--- config.mk ---
export PLATFORM = asap7
export DESIGN_NAME = hazard_ctrl
export DESIGN_NICKNAME = d
export VERILOG_FILES = /design/src/rtl/hazard_ctrl.sv
export SDC_FILE = /design/constraint.sdc
export NUM_CORES = 1
export LEC_CHECK = 0
export ABC_AREA = 1
export ABC_CLOCK_PERIOD_IN_PS = 745
export BUFFER_PORTS_ARGS = -buffer_cell BUFx2_ASAP7_75t_R
export CORE_MARGIN = 0.5
export CORE_UTILIZATION = 24
export CORNER = TC
export CTS_CLUSTER_SIZE = 30
export DETAILED_ROUTE_END_ITERATION = 8
export PLACE_DENSITY = 0.51
export SLEW_MARGIN = 0
export SYNTH_ARGS = -nofsm -noshare
export SYNTH_HDL_FRONTEND = slang
export SYNTH_SLANG_ARGS = --single-unit
--- constraint.sdc ---
# times in ps, capacitances in fF
create_clock -name clk -period 745 [get_ports clk]
set_clock_uncertainty 20 [all_clocks]
set_input_delay 149 -clock clk [delete_from_list [all_inputs] [get_ports clk]]
set_output_delay 149 -clock clk [all_outputs]
set_load 5 [all_outputs]
--- src/rtl/hazard_ctrl.sv ---
// hazard_ctrl
//   Hazard control for a 5-stage in-order pipeline. It does three jobs:
//   - selects the operand forwarding source for rs and rt,
//   - stalls the front end (PC and IF/ID) on load-use and ALU dependencies
//     that forwarding cannot cover,
//   - drains and freezes the pipeline on an external halt request.
//
// Ports
//   clk, rst_n                      : clock, synchronous active-low reset
//   id_rs, id_rt, id_opcode         : source fields and opcode of the ID instruction
//   id_rt_is_source                 : ID instruction reads rt
//   ex_reg_write/ex_mem_read/ex_wreg    : EX stage write enable, load flag, destination
//   mem_reg_write/mem_mem_read/mem_wreg : MEM stage write enable, load flag, destination
//   wb_reg_write/wb_wreg            : WB stage write enable and destination
//   halt_req                        : request to drain and freeze the pipeline
//   rs_fwd_sel, rt_fwd_sel          : 0 = regfile, 1 = MEM value, 2 = WB value
//   hazard                          : zero the ID/EX control bits (bubble)
//   pc_write, if_id_write           : 0 = hold PC / IF/ID
//   halt_ack                        : pipeline drained and frozen
//   stall_count                     : saturating count of dependency-stall cycles

module hazard_ctrl (
    input  logic        clk,
    input  logic        rst_n,
    input  logic [4:0]  id_rs,
    input  logic [4:0]  id_rt,
    input  logic [5:0]  id_opcode,
    input  logic        id_rt_is_source,
    input  logic        ex_reg_write,
    input  logic        ex_mem_read,
    input  logic [4:0]  ex_wreg,
    input  logic        mem_reg_write,
    input  logic        mem_mem_read,
    input  logic [4:0]  mem_wreg,
    input  logic        wb_reg_write,
    input  logic [4:0]  wb_wreg,
    input  logic        halt_req,
    output logic [1:0]  rs_fwd_sel,
    output logic [1:0]  rt_fwd_sel,
    output logic        hazard,
    output logic        pc_write,
    output logic        if_id_write,
    output logic        halt_ack,
    output logic [15:0] stall_count
);

    typedef enum logic [1:0] {
        RUN    = 2'd0,
        STALL  = 2'd1,
        DRAIN  = 2'd2,
        HALTED = 2'd3
    } state_t;

    localparam logic [5:0] OP_J    = 6'h02;
    localparam logic [5:0] OP_JAL  = 6'h03;
    localparam logic [5:0] OP_BEQ  = 6'h04;

    state_t      state_q, state_d;
    logic [1:0]  stall_left_q, stall_left_d;
    logic [1:0]  drain_cnt_q, drain_cnt_d;
    logic [15:0] stall_count_q, stall_count_d;

    logic        uses_rs, uses_rt, is_branch;
    logic [1:0]  need_rs, need_rt, need;

    // A stage matters for a source only if it writes that exact, nonzero
    // register and the ID instruction actually reads the source.
    function automatic logic dep(input logic wr, input logic [4:0] wreg,
                                 input logic [4:0] src, input logic used);
        return wr && used && (src != 5'd0) && (wreg == src);
    endfunction

    // Stall cycles a single source needs: a load still in EX costs two,
    // an ALU result in EX or a load in MEM costs one.
    function automatic logic [1:0] src_need(input logic [4:0] src, input logic used);
        logic [1:0] n;
        n = 2'd0;
        if (dep(ex_reg_write, ex_wreg, src, used))
            n = ex_mem_read ? 2'd2 : 2'd1;
        else if (dep(mem_reg_write, mem_wreg, src, used) && mem_mem_read)
            n = 2'd1;
        return n;
    endfunction

    // MEM has priority over WB; a load still in MEM has no value to forward
    // yet, so it falls through to the WB check.
    function automatic logic [1:0] fwd(input logic [4:0] src, input logic used);
        logic [1:0] s;
        s = 2'd0;
        if (dep(mem_reg_write, mem_wreg, src, used) && !mem_mem_read)
            s = 2'd1;
        else if (dep(wb_reg_write, wb_wreg, src, used))
            s = 2'd2;
        return s;
    endfunction

    always_comb begin
        uses_rs   = !((id_opcode == OP_J) || (id_opcode == OP_JAL));
        uses_rt   = id_rt_is_source;
        // Branches resolve in EX here, so they need no extra stall cycles;
        // the decode is kept for visibility only.
        is_branch = (id_opcode == OP_BEQ);

        need_rs = src_need(id_rs, uses_rs);
        need_rt = src_need(id_rt, uses_rt);
        need    = (need_rs > need_rt) ? need_rs : need_rt;

        rs_fwd_sel = fwd(id_rs, uses_rs);
        rt_fwd_sel = fwd(id_rt, uses_rt);
    end

    // Next-state and Mealy outputs.
    always_comb begin
        // NOTE: every signal gets a default before the case so no path can
        // leave one unassigned and infer a latch.
        state_d       = state_q;
        stall_left_d  = stall_left_q;
        drain_cnt_d   = drain_cnt_q;
        stall_count_d = stall_count_q;
        hazard        = 1'b0;
        pc_write      = 1'b1;
        if_id_write   = 1'b1;
        halt_ack      = 1'b0;

        unique case (state_q)
            RUN: begin
                // A dependency stall wins over a halt request; the halt is
                // taken on the first clean RUN cycle afterwards.
                if (need != 2'd0) begin
                    hazard       = 1'b1;
                    pc_write     = 1'b0;
                    if_id_write  = 1'b0;
                    stall_left_d = need - 2'd1;
                    state_d      = (need == 2'd2) ? STALL : RUN;
                end else if (halt_req) begin
                    state_d     = DRAIN;
                    drain_cnt_d = 2'd3;
                end
            end
            STALL: begin
                hazard      = 1'b1;
                pc_write    = 1'b0;
                if_id_write = 1'b0;
                if (stall_left_q <= 2'd1) begin
                    stall_left_d = 2'd0;
                    state_d      = RUN;
                end else begin
                    stall_left_d = stall_left_q - 2'd1;
                end
            end
            DRAIN: begin
                hazard      = 1'b1;
                pc_write    = 1'b0;
                if_id_write = 1'b0;
                drain_cnt_d = (drain_cnt_q != 2'd0) ? drain_cnt_q - 2'd1 : 2'd0;
                if (drain_cnt_q <= 2'd1)
                    state_d = HALTED;
            end
            HALTED: begin
                hazard      = 1'b1;
                pc_write    = 1'b0;
                if_id_write = 1'b0;
                halt_ack    = 1'b1;
                if (!halt_req)
                    state_d = RUN;
            end
            default: state_d = RUN;
        endcase

        // Only dependency stalls are counted, not drain/halt bubbles.
        if (hazard && ((state_q == RUN) || (state_q == STALL))
            && (stall_count_q != 16'hFFFF))
            stall_count_d = stall_count_q + 16'd1;
    end

    // NOTE: state is updated with non-blocking assignments so every flop
    // samples the pre-edge values, independent of statement order.
    always_ff @(posedge clk) begin
        if (!rst_n) begin
            state_q       <= RUN;
            stall_left_q  <= 2'd0;
            drain_cnt_q   <= 2'd0;
            stall_count_q <= 16'd0;
        end else begin
            state_q       <= state_d;
            stall_left_q  <= stall_left_d;
            drain_cnt_q   <= drain_cnt_d;
            stall_count_q <= stall_count_d;
        end
    end

    assign stall_count = stall_count_q;

    logic unused_ok;
    assign unused_ok = is_branch;

endmodule
==> flow_summary_export.csv, run 1 <==
group,metric,value,unit
routing,vias,2572,
logic_synthesis,async_reset_ff_share,0,%
finish,final_area,43.5,um^2
logic_synthesis,synth_area_leader_cell,"DFFHQNx1",
routing,first_pass_iters,3,
logic_synthesis,syn_inst,300,
routing,wl_m3,333,um
finish,fillCellCount,760,
logic_synthesis,ys_seq_area_share,17.1,%
finish,area_growth,15.7,%
timing,max_freq,1900,MHz
place,place_inst,442,
timing,final-hold-violation-count,0,
logic_synthesis,synth_top_area_share,17.1,%
floorplanning,rows,46,
worst_hold_path,hold_path_class,"reg -> reg",
logic_synthesis,synth_area_leaders,"DFFHQNx1 17%, XOR2x2 13%, NAND3x1 11%",
clock_tree,clockBufferDepth,2,
finish,regArea,6.42,um^2
routing,drt-m2-wl,297,um
finish,drive_gt1_share,37.9,%
timing,setup_ws,218,ps
global_routing,grt_max_degree,21,
power_and_ir_drop,p_clk_share,16.4,%
critical_path,crit_start,"id_rs[0]",
logic_synthesis,yosys_warnings,1,
global_routing,overflow,0,
floorplanning,fp.coreArea,155,um^2
floorplanning,initial_core_util,24.3,%
power_and_ir_drop,powerDensity,2730,nW/um^2
critical_path,crit_chain,"BUFx2 -> XOR2x2 -> NOR2x2 -> NAND3x1 -> NOR2x1 -> OAI21x1 -> AND3x1 -> INVx1 -> BUFx2",
global_routing,grtUsageTotal,4.88,%
critical_path,slowest_delay,41,ps
power_and_ir_drop,p_sw_share,41.9,%
finish,mostFrequentLayoutCell,"BUFx2",
finish,instances_no_fill,446,
power_and_ir_drop,p_comb_share,47.3,%
critical_path,rrSetupSlack,282,ps
critical_path,cpMostUsedCell,"BUFx2",
timing,period_share,70.7,%
routing,avgRoutedWirePerCell,1.59,um
finish,layout.nets,395,
timing,slew_violations,0,
place,dp_hpwl,600,um
critical_path,critical_path_buf_inv_count,3,
clock_tree,cts.sinks,22,
timing,rsz0062_at_grt,"false",
place,pre_cts_ws,215,ps
power_and_ir_drop,p_leak,0.0352,uW
clock_tree,cts_root_buf,"BUFx4",
clock_tree,postCtsResizedCells,0,
logic_synthesis,synth.net_count,340,
finish,diodes,0,
timing,final.setup.tns,0,ps
global_routing,grt_pass1_vias,2557,
clock_tree,hold_buffers,0,
logic_synthesis,ys_ff_latch,22,
finish,final_cell_mix,"62 x BUFx2, 32 x NOR2x1, 31 x INVx1, 30 x NAND2x1, 30 x XOR2x2",
routing,ant_nets,0,
timing,period_needed,527,ps
critical_path,cp-start-kind,"input port",
worst_hold_path,hold_path_startpoint,"drain_cnt_q[0]",
critical_path,path_class,"in -> out",
run,maxCapViolations,0,
global_routing,grt_pass1_wl,1.15,mm
critical_path,rr_startpoint,"stall_count[0]",
critical_path,path_delay_family,"simple AND/OR/NAND/NOR gates",
power_and_ir_drop,p_seq_share,36.3,%
logic_synthesis,synth_area,37.6,um^2
place,numPortBuffers,62,
power_and_ir_drop,p_int,68.9,uW
critical_path,crit_path_end_kind,"output pin",
critical_path,crit_required,576,ps
routing,vias_per_cell,5.77,
timing,worstMarginPinSlew,247,ps
floorplanning,dieArea,183,um^2
floorplanning,io_pins,64,
clock_tree,numCtsBuffers,3,
clock_tree,insertion_delay,53,ps
logic_synthesis,yosys_most_used_dff,"DFFHQNx1",
floorplanning,die_y,13.5,um
routing,dr_wl_m4,62,um
routing,drt_iter0_markers,21,
critical_path,slowest_stage,"XOR2x2",
clock_tree,clkTransAtPathRegs,26,ps
clock_tree,cts_tree,"done",
timing,max-slew-margin-rel,22.8,%
routing,routed_wirelength,710,um
status,status,"finished clean",
clock_tree,postCtsSetupRepairBufs,0,
place,place_congestion,0.528,
power_and_ir_drop,power.switching,49.7,uW
routing,drc_errors,0,
logic_synthesis,syn_avg_cell_area,0.125,um^2
critical_path,crit_arrival,358,ps
critical_path,crit_fanout,4,
floorplanning,die_x,13.5,um
timing,finalSetupViolCount,0,
power_and_ir_drop,ir_worst_vdd,0.656,mV
place,placed_cell_area,43.1,um^2
clock_tree,htree_levels,1,
finish,multi_input_area,26.9,um^2
logic_synthesis,ys_types,34,
-- power by group through the flow --
| stage | registers, uW | clock network (uW) | logic [uW] |
|---|---|---|---|
| 6_report | 43.1 | 19.4 | 56.2 |
| 4_1_cts | 43.1 | 20.2 | 56.7 |
| 5_1_grt | 43.3 | 21.5 | 59.2 |
| 3_5_place_dp | 44.6 | 0 | 56.7 |
| 3_3_place_gp | 44.6 | 0 | 54.9 |
| 2_1_floorplan | 42.5 | 0 | 50.2 |
-- cells by family after synthesis --
kind of cell | Yosys count | share of synthesized area [%]
simple gates | 116 | 34.9
compound gates | 62 | 19.2
buf+inv | 59 | 11.3
xor+xnor | 41 | 17.6
flops | 22 | 17.1
-- cell usage after synthesis, types with 3 or more instances --
cell      count
NAND3x1      25
BUFx6f        6
NOR2x2        4
XOR2x2       30
AND3x1        6
AOI22x1       3
INVx2        11
NOR2x1       32
OAI21x1      23
NAND2x1      30
INVx1        31
OR3x1         4
NOR3x1        4
DFFHQNx1     22
XNOR2x2       9
AO21x1        3
AOI21x1      29
BUFx2         4
-- registers in the layout, summed over array words and instances, names as in the netlist --
signal,flops
drain_cnt_q,2
state_q,2
stall_count,16
stall_left_q,2
-- cell type report --
class	count	share of cell area (%)
tap	92	6.17
multi-input combinational	219	62.0
clock inverter	1	0.168
sequential	22	14.8
inverter	45	5.20
timing repair buffer	64	11.1
clock buffer	3	0.704
-- layer usage --
| metal | vias to the layer above | share of wire, % | GRT usage (%) |
|---|---|---|---|
| M1 | 1061 | - | - |
| M2 | 1374 | 42 | 11.2 |
| M3 | 119 | 47 | 9.75 |
| M4 | 18 | 8.7 | 1.64 |
| M5 | 0 | 2.1 | 0.968 |
| M6 | 0 | 0 | 0 |
| M7 | - | 0 | 0 |
-- per-stage QoR --
step	total power, uW	utilization [%]	hold slack [ps]
CTS	120	28.1	42.7
floorplan	92.7	-	39.6
global placement	99.4	27.6	41.6
global route	124	28.1	44.8
finish	119	28.1	42.1
detailed placement	101	27.8	42.6
-- worst reg2reg max path, delay by kind of cell (launching register included) --
family / cells / stage delay [ps]
AO/OA/AOI/OAI: 2 / 52
AND/OR/NAND/NOR: 7 / 256
flip-flops: 1 / 75
buffers and inverters: 1 / 53
-- final timing paths --
path                                  endpoint  cells after the start
worst max-delay path                    hazard                      9
worst min-delay path            drain_cnt_q[0]                      1
worst max register to register  stall_count[9]                     10
worst min register to register  drain_cnt_q[0]                      1
No activity file was read; power rests on OpenSTA's default activity.
==> run 2, diff against run 1 <==
--- a/config.mk
+++ b/config.mk
@@ -6,14 +6,14 @@
 export NUM_CORES = 1
 export LEC_CHECK = 0
 export ABC_AREA = 1
-export ABC_CLOCK_PERIOD_IN_PS = 745
+export ABC_CLOCK_PERIOD_IN_PS = 484
 export BUFFER_PORTS_ARGS = -buffer_cell BUFx2_ASAP7_75t_R
 export CORE_MARGIN = 0.5
 export CORE_UTILIZATION = 24
 export CORNER = TC
 export CTS_CLUSTER_SIZE = 30
 export DETAILED_ROUTE_END_ITERATION = 8
-export PLACE_DENSITY = 0.51
+export PLACE_DENSITY = 0.53
 export SLEW_MARGIN = 0
 export SYNTH_ARGS = -nofsm -noshare
 export SYNTH_HDL_FRONTEND = slang
==> constraint.sdc (replaced) <==
# times in ps, capacitances in fF
create_clock -name clk -period 484 [get_ports clk]
set_clock_uncertainty 20 [all_clocks]
set_input_delay 96.8 -clock clk [delete_from_list [all_inputs] [get_ports clk]]
set_output_delay 96.8 -clock clk [all_outputs]
set_load 5 [all_outputs]
==> run 2 against run 1 <==
Global-route usage hardly changed. Utilization is 0.12 points higher. Clock power is 70% higher. Register-to-register slack worse by 160 ps. Critical path depth stayed put. Sequential power is 54% higher. Sequential cell count stayed put. Final cell count is 0.67% higher. Critical path type unchanged.
==> flow_summary_export.csv, run 2 (synthesized netlist as in run 1, its figures left out) <==
group,metric,value,unit
worst_hold_path,hold_path_class,"in -> reg",
routing,vias_per_cell,5.78,
critical_path,crit_arrival,301,ps
clock_tree,htree_levels,1,
timing,finalSetupViolCount,0,
routing,wl_m3,336,um
power_and_ir_drop,power.switching,76.0,uW
worst_hold_path,hold_path_startpoint,"rst_n",
critical_path,slowest_stage,"XOR2x2",
power_and_ir_drop,p_leak,0.0355,uW
routing,dr_wl_m4,47,um
place,place_inst,445,
routing,avgRoutedWirePerCell,1.55,um
global_routing,grt_max_degree,18,
place,place_congestion,0.536,
finish,layout.nets,398,
clock_tree,hold_buffers,0,
finish,area_growth,16.2,%
critical_path,path_class,"in -> out",
critical_path,cp-start-kind,"input port",
global_routing,grtUsageTotal,4.86,%
routing,ant_nets,0,
worst_hold_path,min_to,"stall_left_q[1]",
power_and_ir_drop,ir_worst_vdd,1.17,mV
place,dp_hpwl,593,um
routing,drc_errors,0,
critical_path,rrSetupSlack,120,ps
critical_path,crit_fanout,4,
routing,drt-m2-wl,292,um
routing,first_pass_iters,5,
timing,final.setup.tns,0,ps
timing,whs,41.4,ps
floorplanning,io_pins,64,
critical_path,crit_path_end_kind,"output pin",
timing,max-slew-margin-rel,53.9,%
global_routing,grt_pass1_wl,1.16,mm
floorplanning,die_x,13.5,um
finish,final_cell_mix,"62 x BUFx2, 32 x NOR2x1, 31 x INVx1, 30 x NAND2x1, 30 x XOR2x2",
clock_tree,insertion_delay,54,ps
routing,drt_iter0_markers,55,
timing,rsz0062_at_grt,"false",
finish,drive_gt1_share,38.4,%
clock_tree,cts_tree,"done",
finish,instances_no_fill,449,
timing,period_share,86.4,%
run,maxCapViolations,0,
critical_path,rr_endpoint,"stall_count[11]",
critical_path,slowest_delay,40,ps
finish,mostFrequentLayoutCell,"BUFx2",
routing,routed_wirelength,696,um
critical_path,crit_required,367,ps
clock_tree,clkTransAtPathRegs,26,ps
critical_path,crit_chain,"BUFx2 -> XOR2x2 -> NOR2x2 -> NAND3x1 -> NOR2x1 -> OAI21x1 -> AND3x1 -> INVx1 -> BUFx2",
clock_tree,postCtsSetupRepairBufs,0,
finish,diodes,0,
clock_tree,cts.sinks,22,
floorplanning,dieArea,183,um^2
power_and_ir_drop,p_seq_share,36.0,%
floorplanning,fp.coreArea,155,um^2
power_and_ir_drop,p_comb_share,46.1,%
power_and_ir_drop,powerDensity,4220,nW/um^2
clock_tree,numCtsBuffers,3,
power_and_ir_drop,p_int,108,uW
timing,slew_violations,0,
power_and_ir_drop,fin_total_pwr,184,uW
power_and_ir_drop,p_clk_share,17.9,%
place,numPortBuffers,62,
timing,final-hold-violation-count,0,
floorplanning,rows,46,
status,status,"finished clean",
power_and_ir_drop,p_sw_share,41.3,%
critical_path,cpMostUsedCell,"BUFx2",
timing,period_needed,418,ps
clock_tree,clockBufferDepth,2,
global_routing,grt_pass1_vias,2596,
timing,worstMarginPinSlew,148,ps
critical_path,r2r.worst_path.cells,11,
place,pre_cts_ws,63.0,ps
floorplanning,die_y,13.5,um
critical_path,rr_startpoint,"stall_count[0]",
timing,max_freq,2390,MHz
clock_tree,cts_root_buf,"BUFx4",
global_routing,overflow,0,
finish,largest_reg_flops,16,
routing,vias,2594,
worst_hold_path,hold_depth,2,
clock_tree,postCtsResizedCells,0,
floorplanning,initial_core_util,24.3,%
timing,setup_ws,65.9,ps
## run 2: per-layer routing
| layer | up-vias | GRT usage [%] | share of wire (%) |
|---|---|---|---|
| M1 | 1067 | - | - |
| M2 | 1404 | 10.9 | 42 |
| M3 | 101 | 10.1 | 48 |
| M4 | 22 | 1.17 | 6.8 |
| M5 | 0 | 1.18 | 2.9 |
| M6 | 0 | 0 | 0 |
| M7 | - | 0 | 0 |
## run 2: worst max-delay path by stage
stage	start	end	slack, ps	cells past startpoint
6_report	id_rs[0]	hazard	66	9
5_1_grt	id_rs[2]	hazard	52	9
4_1_cts	id_rs[0]	hazard	63	9
3_5_place_dp	id_rs[0]	hazard	63	9
3_3_place_gp	id_rs[0]	hazard	64	9
2_1_floorplan	id_rs[1]	pc_write	71	7
## run 2: metrics by stage
step | util, % | cell area [um^2]
6_report | 28.2 | 43.7
3_5_place_dp | 27.9 | 43.3
5_1_grt | 28.2 | 43.7
2_1_floorplan | - | 37.6
3_3_place_gp | 27.9 | 43.3
4_1_cts | 28.2 | 43.7
## run 2: power groups by stage
stage | Combinational (uW) | Sequential, uW | Clock (uW)
after CTS | 85.9 | 66.4 | 33.3
after global placement | 85.5 | 68.6 | 0
final | 85.0 | 66.3 | 32.9
after global routing | 89.9 | 66.9 | 34.5
after floorplan | 77.3 | 65.4 | 0
after detailed placement | 85.9 | 68.7 | 0
## run 2: worst max-delay path: cells and delay by family
family,cells,cell delay (ps)
xor+xnor,1,40
buf+inv,3,63
simple gates,4,78
compound gates,1,21
## run 2: cell type report
type,count,area (um^2)
Clock buffer,4,0.423
Sequential cell,22,6.42
Tap cell,92,2.68
Timing Repair Buffer,67,4.96
Fill cell,734,111
Inverter,45,2.26
Multi-Input combinational cell,219,26.9
==> run 3, diff against run 2 <==
--- a/config.mk
+++ b/config.mk
@@ -5,15 +5,16 @@
 export SDC_FILE = /design/constraint.sdc
 export NUM_CORES = 1
 export LEC_CHECK = 0
-export ABC_AREA = 1
 export ABC_CLOCK_PERIOD_IN_PS = 484
 export BUFFER_PORTS_ARGS = -buffer_cell BUFx2_ASAP7_75t_R
+export CELL_PAD_IN_SITES_DETAIL_PLACEMENT = 1
+export CELL_PAD_IN_SITES_GLOBAL_PLACEMENT = 1
 export CORE_MARGIN = 0.5
 export CORE_UTILIZATION = 24
 export CORNER = TC
 export CTS_CLUSTER_SIZE = 30
 export DETAILED_ROUTE_END_ITERATION = 8
-export PLACE_DENSITY = 0.53
+export PLACE_DENSITY = 0.65
 export SLEW_MARGIN = 0
 export SYNTH_ARGS = -nofsm -noshare
 export SYNTH_HDL_FRONTEND = slang
==> run 3 against run 2 <==
First-iteration DRC count down 69%. Power shrank 30%. Synthesized cell count is 29% lower. Non-clock buffer count down 2. Area after synthesis is 32% lower. Critical path type unchanged.
==> flow_summary_export.csv, run 3 <==
group,metric,value,unit
status,status,"finished clean",
clock_tree,htree_levels,1,
power_and_ir_drop,p_leak,0.0281,uW
timing,slew_violations,0,
floorplanning,initial_core_util,24.3,%
logic_synthesis,yosys_most_used_dff,"DFFHQNx1",
timing,period_share,91.0,%
critical_path,crit_fanout,4,
finish,layout.nets,315,
place,numPortBuffers,62,
power_and_ir_drop,p_int,87.3,uW
critical_path,slowest_stage,"OR5x1",
finish,area_growth,24.8,%
logic_synthesis,synth_area,25.6,um^2
critical_path,rr_startpoint,"stall_count[1]",
critical_path,cpMostUsedCell,"BUFx2",
floorplanning,rows,38,
routing,avgRoutedWirePerCell,1.58,um
timing,final.setup.tns,0,ps
logic_synthesis,ys_seq_area_share,25.0,%
logic_synthesis,synth_area_leader_cell,"DFFHQNx1",
routing,dr_wl_m4,49,um
clock_tree,clockBufferDepth,2,
power_and_ir_drop,p_clk_share,19.4,%
critical_path,crit_chain,"BUFx2 -> OR5x1 -> AND2x2 -> AND4x1 -> NOR3x1 -> AND3x1 -> INVx1 -> BUFx2",
critical_path,crit_arrival,324,ps
logic_synthesis,synth_top_area_share,25.0,%
logic_synthesis,syn_inst,214,
timing,finalSetupViolCount,0,
timing,worstMarginPinSlew,97.8,ps
clock_tree,insertion_delay,50,ps
place,pre_cts_ws,39.6,ps
timing,rsz0062_at_grt,"false",
place,place_congestion,0.522,
run,maxCapViolations,0,
clock_tree,cts_tree,"done",
routing,routed_wirelength,554,um
finish,mostFrequentLayoutCell,"BUFx2",
routing,wl_m3,274,um
critical_path,crit_path_end_kind,"output pin",
routing,ant_nets,0,
critical_path,crit_required,367,ps
logic_synthesis,ys_ff_latch,22,
power_and_ir_drop,p_sw_share,32.0,%
finish,drive_gt1_share,46.4,%
timing,final-hold-violation-count,0,
power_and_ir_drop,ir_worst_vdd,1.24,mV
finish,final_cell_mix,"65 x BUFx2, 32 x XNOR2x2, 31 x INVx1, 22 x DFFHQNx1, 18 x AO21x1",
worst_hold_path,hold_path_startpoint,"stall_count[15]",
critical_path,slowest_delay,52,ps
floorplanning,die_y,11.3,um
power_and_ir_drop,power.switching,41.1,uW
floorplanning,die_x,11.3,um
global_routing,grtUsageTotal,5.63,%
power_and_ir_drop,p_comb_share,35.2,%
clock_tree,postCtsResizedCells,0,
logic_synthesis,synth.net_count,254,
logic_synthesis,yosys_warnings,1,
logic_synthesis,async_reset_ff_share,0,%
global_routing,grt_pass1_vias,2095,
place,dp_hpwl,482,um
power_and_ir_drop,p_seq_share,45.4,%
logic_synthesis,synth_area_leaders,"DFFHQNx1 25%, XNOR2x2 20%, AO21x1 6.1%",
floorplanning,io_pins,64,
clock_tree,cts_root_buf,"BUFx2",
clock_tree,hold_buffers,0,
routing,drt_iter0_markers,17,
routing,first_pass_iters,3,
critical_path,rrSetupSlack,50,ps
routing,drt-m2-wl,218,um
critical_path,cp-start-kind,"input port",
clock_tree,postCtsSetupRepairBufs,0,
routing,vias,1978,
critical_path,rr_endpoint,"stall_count[5]",
finish,fillCellCount,604,
global_routing,grt_pass1_wl,917,um
finish,diodes,0,
critical_path,path_class,"in -> out",
clock_tree,cts.sinks,22,
floorplanning,fp.coreArea,105,um^2
worst_hold_path,hold_depth,1,
logic_synthesis,ys_types,25,
global_routing,grt_max_degree,25,
timing,period_needed,441,ps
power_and_ir_drop,powerDensity,4020,nW/um^2
critical_path,r2r.worst_path.cells,8,
logic_synthesis,synth_common_cells,"32 x XNOR2x2, 31 x INVx1, 22 x DFFHQNx1, 18 x AO21x1, 15 x AND3x1",
timing,setup_ws,43.5,ps
worst_hold_path,min_to,"stall_count[15]",
routing,drc_errors,0,
routing,vias_per_cell,5.65,
floorplanning,dieArea,128,um^2
timing,max_freq,2270,MHz
global_routing,overflow,0,
logic_synthesis,syn_avg_cell_area,0.120,um^2
timing,max-slew-margin-rel,69.4,%
finish,largest_reg_flops,16,
logic_synthesis,synth.most_common_cell,"XNOR2x2",
worst_hold_path,hold_path_class,"reg -> reg",
clock_tree,numCtsBuffers,3,
clock_tree,clkTransAtPathRegs,39,ps
run 3: worst max-delay path, delay by kind of cell:
kind                   cells  cell delay, ps
AND/OR/NAND/NOR            5             163
buffers and inverters      3              63
run 3: per-stage QoR:
step	power, uW	cell area, um^2	utilization [%]	hold WS, ps	instances
after global routing	133	32.0	30.4	39.6	350
after detailed placement	106	31.7	30.1	37.9	346
after floorplan	95.8	25.6	-	35.0	214
final	128	32.0	30.4	36.5	350
after CTS	130	32.0	30.4	36.8	350
after global placement	106	31.7	30.1	36.9	346
run 3: worst max-delay path by stage:
stage                                 end           start  depth (start not counted)
after global routing       stall_count[5]  stall_count[1]                          8
final                              hazard        id_rt[4]                          8
after CTS                          hazard        id_rt[4]                          8
after global placement             hazard        id_rt[4]                          8
after floorplan           stall_count[12]  stall_count[0]                          9
after detailed placement           hazard        id_rt[4]                          8
run 3: kinds of logic after synthesis:
group / count (synthesis) / synth area share, %
buffers and inverters: 40 / 9.16
AOI/OAI and AO/OA: 36 / 14.1
and+or+nand+nor: 84 / 31.7
xor gates and xnor gates: 32 / 20.0
DFF: 22 / 25.0
run 3: area by class of cell:
cell class,count,area (um^2),share of cell area [%]
clock buffers,3,0.219,0.684
clock inverters,1,0.0729,0.228
inverters,31,1.36,4.24
multi-input cells,152,16.9,52.7
flip-flops and latches,22,6.42,20.1
well taps,76,2.22,6.93
repair buffers,65,4.84,15.1
run 3: power by group through the flow:
stage	clock (uW)	sequential (uW)	combinational, uW
after detailed placement	0	60.9	45.6
after floorplan	0	59.5	36.3
after CTS	25.5	58.4	45.7
after global routing	26.8	58.6	47.3
after global placement	0	60.8	45.3
final	24.9	58.3	45.2
run 3: layer usage:
metal / global-route usage (%) / share of wire, % / up-vias
M5: 1.33 / 2.0 / 0
M6: 0 / 0 / 0
M1: - / - / 845
M4: 2.48 / 8.8 / 21
M2: 11.4 / 39 / 1032
M3: 12.0 / 49 / 80
M7: 0 / 0 / -
